<file path="src/rtl/mrelbp_pkg.sv">
// -----------------------------------------------------------------------------
// mrelbp_pkg
// Shared definitions for the MRELBP histogram accumulator:
//   - state_e      : accumulator FSM states
//   - DEF_BIN_WIDTH / DEF_CNT_WIDTH : default bin index and counter widths
//   - sat_inc()    : saturating +1 on a zero-extended counter value
// -----------------------------------------------------------------------------
package mrelbp_pkg;

  typedef enum logic [1:0] {
    ST_CLEAR   = 2'd0,
    ST_ACCUM   = 2'd1,
    ST_DRAIN   = 2'd2,
    ST_READOUT = 2'd3
  } state_e;

  localparam int DEF_BIN_WIDTH = 6;
  localparam int DEF_CNT_WIDTH = 16;

  // Working width of sat_inc(); callers zero-extend counters narrower than this.
  localparam int SAT_W = 32;

  // count+1 is formed one bit wider than the operand so the carry is never
  // lost; anything above max_cnt is clamped to max_cnt.
  function automatic logic [SAT_W-1:0] sat_inc(input logic [SAT_W-1:0] cnt,
                                              input logic [SAT_W-1:0] max_cnt);
    logic [SAT_W:0] sum;
    sum = {1'b0, cnt} + {{SAT_W{1'b0}}, 1'b1};
    if (sum > {1'b0, max_cnt}) begin
      sat_inc = max_cnt;
    end else begin
      sat_inc = sum[SAT_W-1:0];
    end
  endfunction

endpackage

</file>
<file path="src/rtl/mrelbp_hist_acc_hist_ram.sv">
// -----------------------------------------------------------------------------
// hist_ram
// Simple dual-port counter memory: one synchronous write port and one read
// port whose address is registered (data is read from the registered address).
// Ports:
//   i_clk    clock
//   i_we     write enable
//   i_waddr  write address
//   i_wdata  write data
//   i_raddr  read address, captured on the clock edge
//   o_rdata  contents of the location addressed by the captured read address
// -----------------------------------------------------------------------------
module hist_ram #(
  parameter int AW = 6,
  parameter int DW = 16
) (
  input  logic          i_clk,
  input  logic          i_we,
  input  logic [AW-1:0] i_waddr,
  input  logic [DW-1:0] i_wdata,
  input  logic [AW-1:0] i_raddr,
  output logic [DW-1:0] o_rdata
);

  logic [DW-1:0] mem_r [0:(2**AW)-1];
  logic [AW-1:0] raddr_r;

  // Memory write port and read-address register; contents are initialised by
  // the owner's clear sweep, so no reset is applied here.
  always_ff @(posedge i_clk) begin
    if (i_we) begin
      mem_r[i_waddr] <= i_wdata;
    end
    raddr_r <= i_raddr;
  end

  assign o_rdata = mem_r[raddr_r];

endmodule

</file>
<file path="src/rtl/mrelbp_hist_acc.sv">
// -----------------------------------------------------------------------------
// mrelbp_hist_acc
// Counts mapped LBP bin indices over one window, then streams the histogram
// out bin by bin and clears itself for the next window.
// Ports:
//   i_clk, i_rst          clock, synchronous active-high reset
//   i_valid/i_bin/i_last  sample stream (accepted when i_valid && o_ready)
//   o_ready               high only while accumulating
//   o_hist_valid/_bin/_cnt/_last, i_hist_ready  histogram word handshake
//   o_busy                high whenever not accumulating
// -----------------------------------------------------------------------------
module mrelbp_hist_acc
  import mrelbp_pkg::*;
#(
  parameter int BIN_WIDTH = DEF_BIN_WIDTH,
  parameter int CNT_WIDTH = DEF_CNT_WIDTH
) (
  input  logic                 i_clk,
  input  logic                 i_rst,
  input  logic                 i_valid,
  input  logic [BIN_WIDTH-1:0] i_bin,
  input  logic                 i_last,
  output logic                 o_ready,
  output logic                 o_hist_valid,
  output logic [BIN_WIDTH-1:0] o_hist_bin,
  output logic [CNT_WIDTH-1:0] o_hist_cnt,
  output logic                 o_hist_last,
  input  logic                 i_hist_ready,
  output logic                 o_busy
);

  localparam logic [BIN_WIDTH-1:0] BIN_ZERO = {BIN_WIDTH{1'b0}};
  localparam logic [BIN_WIDTH-1:0] BIN_ONE  = {{(BIN_WIDTH-1){1'b0}}, 1'b1};
  localparam logic [BIN_WIDTH-1:0] BIN_LAST = {BIN_WIDTH{1'b1}};
  localparam logic [CNT_WIDTH-1:0] CNT_ZERO = {CNT_WIDTH{1'b0}};
  localparam logic [CNT_WIDTH-1:0] CNT_MAX  = {CNT_WIDTH{1'b1}};
  localparam logic [SAT_W-CNT_WIDTH-1:0] CNT_PAD = {(SAT_W-CNT_WIDTH){1'b0}};

  state_e               state_r;
  logic [BIN_WIDTH-1:0] clr_ptr_r;
  logic [BIN_WIDTH-1:0] rd_ptr_r;     // mirrors the RAM's registered read address
  logic                 drain_r;

  // RMW stage 1
  logic                 s1_vld_r;
  logic [BIN_WIDTH-1:0] s1_bin_r;
  // Copy of the most recent RMW write, for forwarding
  logic                 wr_vld_r;
  logic [BIN_WIDTH-1:0] wr_bin_r;
  logic [CNT_WIDTH-1:0] wr_cnt_r;

  logic                 o_ready_r;
  logic                 o_busy_r;
  logic                 o_hist_valid_r;
  logic [BIN_WIDTH-1:0] o_hist_bin_r;
  logic [CNT_WIDTH-1:0] o_hist_cnt_r;
  logic                 o_hist_last_r;

  logic                 accept_s;
  logic                 hs_s;
  logic [BIN_WIDTH-1:0] next_bin_s;
  logic [CNT_WIDTH-1:0] ram_rdata_s;
  logic [CNT_WIDTH-1:0] base_cnt_s;
  logic [SAT_W-1:0]     inc_ext_s;
  logic [CNT_WIDTH-1:0] cnt_next_s;
  logic                 ram_we_s;
  logic [BIN_WIDTH-1:0] ram_waddr_s;
  logic [CNT_WIDTH-1:0] ram_wdata_s;
  logic [BIN_WIDTH-1:0] ram_raddr_s;

  assign accept_s   = i_valid && o_ready_r;
  assign hs_s       = o_hist_valid_r && i_hist_ready;
  assign next_bin_s = o_hist_bin_r + BIN_ONE;

  hist_ram #(
    .AW (BIN_WIDTH),
    .DW (CNT_WIDTH)
  ) u_ram (
    .i_clk   (i_clk),
    .i_we    (ram_we_s),
    .i_waddr (ram_waddr_s),
    .i_wdata (ram_wdata_s),
    .i_raddr (ram_raddr_s),
    .o_rdata (ram_rdata_s)
  );

  // Stage-2 increment: take the last written count when it targets the same
  // bin, so a read port returning pre-write data can never lose an increment.
  always_comb begin
    base_cnt_s = ram_rdata_s;
    if (wr_vld_r && (wr_bin_r == s1_bin_r)) begin
      base_cnt_s = wr_cnt_r;
    end else begin
      base_cnt_s = ram_rdata_s;
    end
    inc_ext_s  = sat_inc({CNT_PAD, base_cnt_s}, {CNT_PAD, CNT_MAX});
    cnt_next_s = inc_ext_s[CNT_WIDTH-1:0];
  end

  // RAM port muxing: clear sweep, RMW write-back, and readout prefetch share
  // the single memory. The read address always points one word ahead of the
  // registered output during readout.
  always_comb begin
    ram_we_s    = 1'b0;
    ram_waddr_s = BIN_ZERO;
    ram_wdata_s = CNT_ZERO;
    ram_raddr_s = BIN_ZERO;
    case (state_r)
      ST_CLEAR: begin
        ram_we_s    = 1'b1;
        ram_waddr_s = clr_ptr_r;
        ram_wdata_s = CNT_ZERO;
        ram_raddr_s = BIN_ZERO;
      end
      ST_ACCUM, ST_DRAIN: begin
        ram_we_s    = s1_vld_r;
        ram_waddr_s = s1_bin_r;
        ram_wdata_s = cnt_next_s;
        if (state_r == ST_ACCUM) begin
          ram_raddr_s = i_bin;
        end else if (drain_r) begin
          ram_raddr_s = BIN_ONE;
        end else begin
          ram_raddr_s = BIN_ZERO;
        end
      end
      ST_READOUT: begin
        if (hs_s) begin
          ram_raddr_s = rd_ptr_r + BIN_ONE;
        end else begin
          ram_raddr_s = rd_ptr_r;
        end
      end
      default: begin
        ram_we_s    = 1'b0;
        ram_raddr_s = BIN_ZERO;
      end
    endcase
  end

  // Control FSM, RMW pipeline registers and registered outputs.
  always_ff @(posedge i_clk) begin
    if (i_rst) begin
      state_r        <= ST_CLEAR;
      clr_ptr_r      <= BIN_ZERO;
      rd_ptr_r       <= BIN_ZERO;
      drain_r        <= 1'b0;
      s1_vld_r       <= 1'b0;
      s1_bin_r       <= BIN_ZERO;
      wr_vld_r       <= 1'b0;
      wr_bin_r       <= BIN_ZERO;
      wr_cnt_r       <= CNT_ZERO;
      o_ready_r      <= 1'b0;
      o_busy_r       <= 1'b1;
      o_hist_valid_r <= 1'b0;
      o_hist_bin_r   <= BIN_ZERO;
      o_hist_cnt_r   <= CNT_ZERO;
      o_hist_last_r  <= 1'b0;
    end else begin
      s1_vld_r <= accept_s;
      s1_bin_r <= i_bin;
      wr_vld_r <= s1_vld_r;
      wr_bin_r <= s1_bin_r;
      wr_cnt_r <= cnt_next_s;
      rd_ptr_r <= ram_raddr_s;
      case (state_r)
        ST_CLEAR: begin
          clr_ptr_r <= clr_ptr_r + BIN_ONE;
          if (clr_ptr_r == BIN_LAST) begin
            state_r   <= ST_ACCUM;
            o_ready_r <= 1'b1;
            o_busy_r  <= 1'b0;
          end
        end
        ST_ACCUM: begin
          if (accept_s && i_last) begin
            state_r   <= ST_DRAIN;
            drain_r   <= 1'b0;
            o_ready_r <= 1'b0;
            o_busy_r  <= 1'b1;
          end
        end
        ST_DRAIN: begin
          drain_r <= 1'b1;
          if (drain_r) begin
            // Pipeline is empty; bin 0 is already on the read port.
            state_r        <= ST_READOUT;
            o_hist_valid_r <= 1'b1;
            o_hist_bin_r   <= BIN_ZERO;
            o_hist_cnt_r   <= ram_rdata_s;
            o_hist_last_r  <= (BIN_ZERO == BIN_LAST);
          end
        end
        ST_READOUT: begin
          if (hs_s) begin
            if (o_hist_last_r) begin
              state_r        <= ST_CLEAR;
              clr_ptr_r      <= BIN_ZERO;
              o_hist_valid_r <= 1'b0;
              o_hist_last_r  <= 1'b0;
            end else begin
              o_hist_bin_r  <= next_bin_s;
              o_hist_cnt_r  <= ram_rdata_s;
              o_hist_last_r <= (next_bin_s == BIN_LAST);
            end
          end
        end
        default: begin
          state_r        <= ST_CLEAR;
          clr_ptr_r      <= BIN_ZERO;
          o_ready_r      <= 1'b0;
          o_busy_r       <= 1'b1;
          o_hist_valid_r <= 1'b0;
        end
      endcase
    end
  end

  assign o_ready      = o_ready_r;
  assign o_busy       = o_busy_r;
  assign o_hist_valid = o_hist_valid_r;
  assign o_hist_bin   = o_hist_bin_r;
  assign o_hist_cnt   = o_hist_cnt_r;
  assign o_hist_last  = o_hist_last_r;

endmodule

</file>
<file path="config.mk">
export PLATFORM = ihp-sg13g2
export DESIGN_NAME = mrelbp_hist_acc
export DESIGN_NICKNAME = d
export VERILOG_FILES = /design/src/rtl/mrelbp_pkg.sv /design/src/rtl/mrelbp_hist_acc_hist_ram.sv /design/src/rtl/mrelbp_hist_acc.sv
export SDC_FILE = /design/constraint.sdc
export NUM_CORES = 1
export LEC_CHECK = 0
export ABC_AREA = 1
export BUFFER_PORTS_ARGS = -buffer_cell sg13g2_buf_2
export CAP_MARGIN = 5
export CORE_MARGIN = 20
export CORE_UTILIZATION = 51
export DETAILED_ROUTE_END_ITERATION = 10
export GPL_ROUTABILITY_DRIVEN = 0
export HOLD_SLACK_MARGIN = 0.12
export PLACE_DENSITY = 0.72
export SLEW_MARGIN = 10
export SYNTH_ARGS = -nofsm -noshare
export SYNTH_HDL_FRONTEND = slang
export SYNTH_SLANG_ARGS = --single-unit
</file>
<file path="constraint.sdc">
create_clock -name i_clk -period 2.5 [get_ports i_clk]
set_input_delay 0.5 -clock i_clk [delete_from_list [all_inputs] [get_ports i_clk]]
set_output_delay 0.5 -clock i_clk [all_outputs]
set_load 0.01 [all_outputs]
</file>
==> impl_metrics.json, run 1 <==
{
  "fmax_mhz": 287,
  "ys_ff_latch": 1101,
  "wl_per_cell_um": 29.8,
  "cp_max_fo": 8,
  "worstSetupPathType": "flop to flop",
  "routed_wl_mm": 283,
  "yosysSeqAreaShare": 0.496,
  "gr-usage-all-layers": 0.139,
  "max_cap_violations": 0,
  "drv_fanout": 1,
  "die_h_um": 502,
  "final_nets": 9480,
  "diodes": 0,
  "htree_levels": 5,
  "violations": "fanout limit, setup timing",
  "viasPerCell": 6.05,
  "place.detailed.hpwl_mm": 209,
  "hp-class": "flop to flop",
  "pin_count": 37,
  "finish.utilization": 0.651,
  "synth_cells": 7220,
  "rows": 121,
  "setup_violations": 1040,
  "drc": 0,
  "syn_area_mm2": 0.109,
  "num_vias": 57400,
  "fillers": 10200,
  "cts_max_path_buffers": 4,
  "cpMaxStageDelayCell": "dfrbpq_2",
  "cp.arrival_ns": 3.78,
  "critPathMostFrequentCell": "nand3_1",
  "peakVddDrop_v": 0.0119,
  "grt_max_degree": 17,
  "status": "finished with violations",
  "fin_crit_ns": 3.49,
  "drt_iter0_drc": 4515,
  "grt_pass1_vias": 54900,
  "p_per_area_mw_per_mm2": 341,
  "cts_root_buf": "buf_16",
  "die_w_um": 502,
  "ys_types": 34,
  "placed_cell_area_mm2": 0.124,
  "setup_tns_ns": -909.46,
  "tritoncts": "done",
  "syn2layout_area_growth_pct": 26.3,
  "worst_setup_path_start_kind": "flop",
  "fin_ws_ns": -0.989,
  "skew_ns": 0.0269,
  "clock_latency_ns": 0.43,
  "synth_warnings": 1,
  "drive_gt1_frac": 0.105,
  "path_clk_slew_ns": 0.02,
  "stdcell_count": 9478,
  "slowest_delay_ns": 0.25,
  "grt_pass1_wl_mm": 411,
  "critPathRequiredTime_ns": 2.79,
  "crit_path_end_kind": "flop",
  "numCtsBuffers": 187,
  "start_util": 0.515,
  "rsz0062_at_grt": "true",
  "tightest_slew_ns": 0.375,
  "fin_area_mm2": 0.137,
  "io_buffers": 36,
  "slew_violations": 0,
  "syn_area_per_cell_um2": 15.1,
  "leakage_uw": 5.62,
  "grt_antenna_before_repair": 2,
  "max_slew_margin": 0.851,
  "fin_hold_ws_ns": 0.289,
  "coreArea_mm2": 0.211,
  "gr-total-overflow": 0,
  "final_common_cell": "nand2_1",
  "hold_viol": 0,
  "postRouteAntennaNets": 0,
  "layout_common_cells": "nand2_1 (2242), nand3_1 (1258), tiehi (1101)",
  "clock-sinks": 1101,
  "place_inst": 9188,
  "synthFlopType": "dfrbpq_1",
  "period_share": 1.40,
  "dr.pass1.iters": 5,
  "die-area_mm2": 0.252,
  "taps": 0
}
[where the power goes]
group          internal (uW)  switching (uW)  total, uW
Combinational           2160            2800       4960
Clock                  11500            5760      17300
Sequential             24500             154      24600
Total                  38100            8710      46800
[cells in the mapped netlist, drive strengths merged (9+ instances only)]
library cell  count  area (um2)
nand2          2276       16600
nor2            228        1650
nand3          1258       11400
buf             676       10100
nor2b            33         299
nand3b            9         114
o21ai           305        2770
nand4            68         740
nor3             19         194
dfrbpq         1101       53900
nand2b          193        1770
a221oi           39         566
a21oi           498        4520
a22oi            58         629
a21o             20         254
mux2             47         853
inv             369        2030
[what timing repair did]
| action | in CTS | in global routing |
|---|---|---|
| gates resized for setup | 120 | 210 |
| hold buffers | 1 | 6 |
| setup buffers | 50 | 42 |
| pin swaps | 25 | 25 |
| setup endpoints to repair | 1040 | 1040 |
| hold endpoints to repair | 1 | 6 |
[flip-flops by register name, indices dropped and copies added, names as in the netlist, 2 cells and up, named ones only]
register	cells
u_ram.mem_r	1024
o_hist_cnt	16
wr_cnt_r	16
clr_ptr_r	6
o_hist_bin	6
rd_ptr_r	6
s1_bin_r	6
wr_bin_r	6
state_r	2
[stage by stage]
step                      total power (uW)  setup slack [ns]
final                                46800            -0.989
after global routing                 47700             -1.13
after CTS                            46100            -0.688
after detailed placement             28800             -1.02
after global placement               28700            -0.899
after floorplan                      27200           -0.0575
[path summary, 6_finish.rpt]
path                                startpoint                           end  slack, ns  depth (start not counted)
hold reg to reg   u_ram.mem_r[18][3]$_DFFE_PP_  u_ram.mem_r[18][3]$_DFFE_PP_       0.29                          2
setup / recovery                          flop  u_ram.mem_r[30][9]$_DFFE_PP_      -0.99                         30
setup reg to reg                          flop  u_ram.mem_r[30][9]$_DFFE_PP_      -0.99                         30
hold / removal    u_ram.mem_r[18][3]$_DFFE_PP_  u_ram.mem_r[18][3]$_DFFE_PP_       0.29                          2
[worst max-delay path, delay by kind of cell (launching register included)]
family                 cells  cell delay (ns)
buffers and inverters     11             1.05
and+or+nand+nor           19             2.05
DFF                        1             0.25
[routing by layer]
metal / track usage / wire, um
Metal5: 0.000804 / 710
Metal4: 0.0125 / 24000
Metal3: 0.223 / 124000
Metal2: 0.332 / 134000
[area by class of cell]
| class | count | area (um2) | area share |
|---|---|---|---|
| clock buffers | 198 | 8960 | 0.0653 |
| inverters | 369 | 2050 | 0.0149 |
| multi-input cells | 5073 | 42900 | 0.313 |
| flip-flops and latches | 1101 | 53900 | 0.393 |
| tie cells | 1101 | 7990 | 0.0582 |
| repair buffers | 1636 | 21400 | 0.156 |
[cell families (layout without fill, tap and decap cells)]
family | after synthesis | count (layout) | share of synthesized area
compound gates | 920 | 920 | 0.0804
xor+xnor | 12 | 12 | 0.00160
buf+inv | 1045 | 2203 | 0.112
flops | 1101 | 1101 | 0.496
mux | 47 | 47 | 0.00785
other cells | 1 | 1101 | 0.0000668
simple gates | 4094 | 4094 | 0.302
(Power assumes the default switching activity.)
==> run 2: changes to the inputs <==
--- a/config.mk
+++ b/config.mk
@@ -6,7 +6,7 @@
 export NUM_CORES = 1
 export LEC_CHECK = 0
 export ABC_AREA = 1
-export BUFFER_PORTS_ARGS = -buffer_cell sg13g2_buf_2
+export BUFFER_PORTS_ARGS = -buffer_cell sg13g2_buf_4
 export CAP_MARGIN = 5
 export CORE_MARGIN = 20
 export CORE_UTILIZATION = 51
==> run 2 against run 1 <==
  * The run still ends with fanout limit, setup timing unresolved
  * Global-route usage barely moved
  * Worst setup slack improved by 0.11 ns
  * Clock skew fell by 0.0098 ns
  * Largest cell class unchanged
  * Critical path type unchanged
  * Clock power barely moved
  * Sequential share of layout area rose by 0.30 points
==> impl_metrics.json, run 2 (synthesized netlist as in run 1, its figures left out) <==
{
  "cts_root_buf": "buf_16",
  "drv_fanout": 1,
  "max_cap_violations": 0,
  "gr-total-overflow": 0,
  "peakVddDrop_v": 0.0352,
  "leakage_uw": 5.64,
  "p_switching_uw": 8580,
  "power.internal_uw": 38000,
  "status": "finished with violations",
  "crit_path_end_kind": "flop",
  "fmax_mhz": 296,
  "dr.pass1.iters": 7,
  "worst_setup_path_start_kind": "flop",
  "hold_viol": 0,
  "worstSetupPathType": "flop to flop",
  "die-area_mm2": 0.252,
  "largest-register": "u_ram.mem_r",
  "coreArea_mm2": 0.211,
  "io_buffers": 36,
  "htree_levels": 5,
  "r2r_slack_ns": -0.88,
  "num_vias": 56800,
  "clock_latency_ns": 0.43,
  "fin_hold_ws_ns": 0.245,
  "die_h_um": 502,
  "fin_crit_ns": 3.38,
  "start_util": 0.515,
  "slew_violations": 0,
  "numCtsBuffers": 187,
  "rows": 121,
  "grt_antenna_before_repair": 2,
  "pin_count": 37,
  "final_nets": 9429,
  "diodes": 0,
  "skew_ns": 0.0171,
  "period_share": 1.35,
  "cts_max_path_buffers": 4,
  "taps": 0,
  "setup_violations": 1041,
  "syn2layout_area_growth_pct": 25.3,
  "die_w_um": 502,
  "final_common_cell": "nand2_1",
  "routed_wl_mm": 279,
  "tightest_slew_ns": 0.601,
  "layout_common_cells": "nand2_1 (2245), nand3_1 (1258), tiehi (1101)",
  "p_clk_frac": 0.370,
  "wl_per_cell_um": 29.6,
  "place.detailed.hpwl_mm": 209,
  "viasPerCell": 6.03,
  "critPathRequiredTime_ns": 2.80,
  "tritoncts": "done",
  "cp.arrival_ns": 3.68,
  "violations": "fanout limit, setup timing",
  "rsz0062_at_grt": "true",
  "p_per_area_mw_per_mm2": 342,
  "drt_iter0_drc": 4164,
  "grt_max_degree": 17,
  "gr-usage-all-layers": 0.139,
  "post-place-ws_ns": -0.966,
  "setup_tns_ns": -792.05,
  "grt_pass1_wl_mm": 410,
  "drc": 0,
  "max_slew_margin": 0.760,
  "hp-class": "primary input to flop",
  "switching_share": 0.184,
  "fin_ws_ns": -0.878,
  "path_clk_slew_ns": 0.02,
  "pwr-share-seq": 0.528,
  "cp_max_fo": 8,
  "postRouteAntennaNets": 0,
  "drive_gt1_frac": 0.102,
  "clock-sinks": 1101,
  "largest_reg_flops": 1024,
  "p_total_uw": 46600,
  "power_frac_comb": 0.102,
  "grt_pass1_vias": 54800
}
-- run 2: power by group through the flow --
stage,Combinational (uW),Clock [uW],Sequential [uW]
after floorplan,2460,0,24700
after global placement,3890,0,24800
after detailed placement,3940,0,24800
after CTS,4430,17200,24600
after global routing,5050,17800,24600
final,4740,17200,24600
-- run 2: worst paths after layout --
check,startpoint,end,cells after the start
worst max register to register,flop,u_ram.mem_r[44][11]$_DFFE_PP_,27
worst min register to register,u_ram.mem_r[39][6]$_DFFE_PP_,u_ram.mem_r[39][6]$_DFFE_PP_,2
worst min-delay path,i_bin[3],s1_bin_r[3]$_SDFF_PP0_,2
worst max-delay path,flop,u_ram.mem_r[44][11]$_DFFE_PP_,27
-- run 2: layer usage --
layer,global-route usage,up-vias,routed length [um]
Metal5,0.000375,-,670
Metal4,0.00991,54,20500
Metal3,0.226,2665,124000
Metal2,0.330,26300,133000
Metal1,-,27800,-
-- run 2: cell type report --
cell class | instances | area [um2]
Clock buffer | 198 | 8960
Fill cell | 10400 | 74800
Inverter | 369 | 2050
Multi-Input combinational cell | 5073 | 42700
Sequential cell | 1101 | 53900
Tie cell | 1101 | 7990
Timing Repair Buffer | 1585 | 20500
-- run 2: worst max-delay path: stages, from the launching register on --
cell and delay (ns):
dfrbpq_2 0.23, buf_16 0.11, buf_16 0.08, buf_16 0.07
buf_4 0.09, buf_8 0.08, a21oi_1 0.08, o21ai_1 0.06
nand3_1 0.12, nand3_1 0.24, nand3_1 0.09, nand3_1 0.20
buf_4 0.14, nand2_1 0.06, nand2_2 0.05, nand2_2 0.04
nand4_1 0.17, nor3_2 0.13, nand4_1 0.19, nor3_2 0.14
nand3_1 0.13, buf_2 0.13, buf_8 0.10, nand2_2 0.15
buf_8 0.15, buf_16 0.09, nand3_1 0.08, nand2_1 0.05
-- run 2: what timing repair did --
item / CTS / global route
pin swaps: 38 / 31
setup buffers: 71 / 10
resized for setup: 190 / 90
setup endpoints to repair: 1040 / 1042
hold endpoints to repair: 0 / 2
hold buffers: 0 / 2
-- run 2: stage by stage --
stage / instance area, um2 / utilization / instances
2_1_floorplan: 117000 / - / 8320
3_3_place_gp: 123000 / 0.584 / 9150
3_5_place_dp: 123000 / 0.585 / 9151
4_1_cts: 135000 / 0.640 / 9419
5_1_grt: 136000 / 0.646 / 9427
6_report: 136000 / 0.646 / 9427
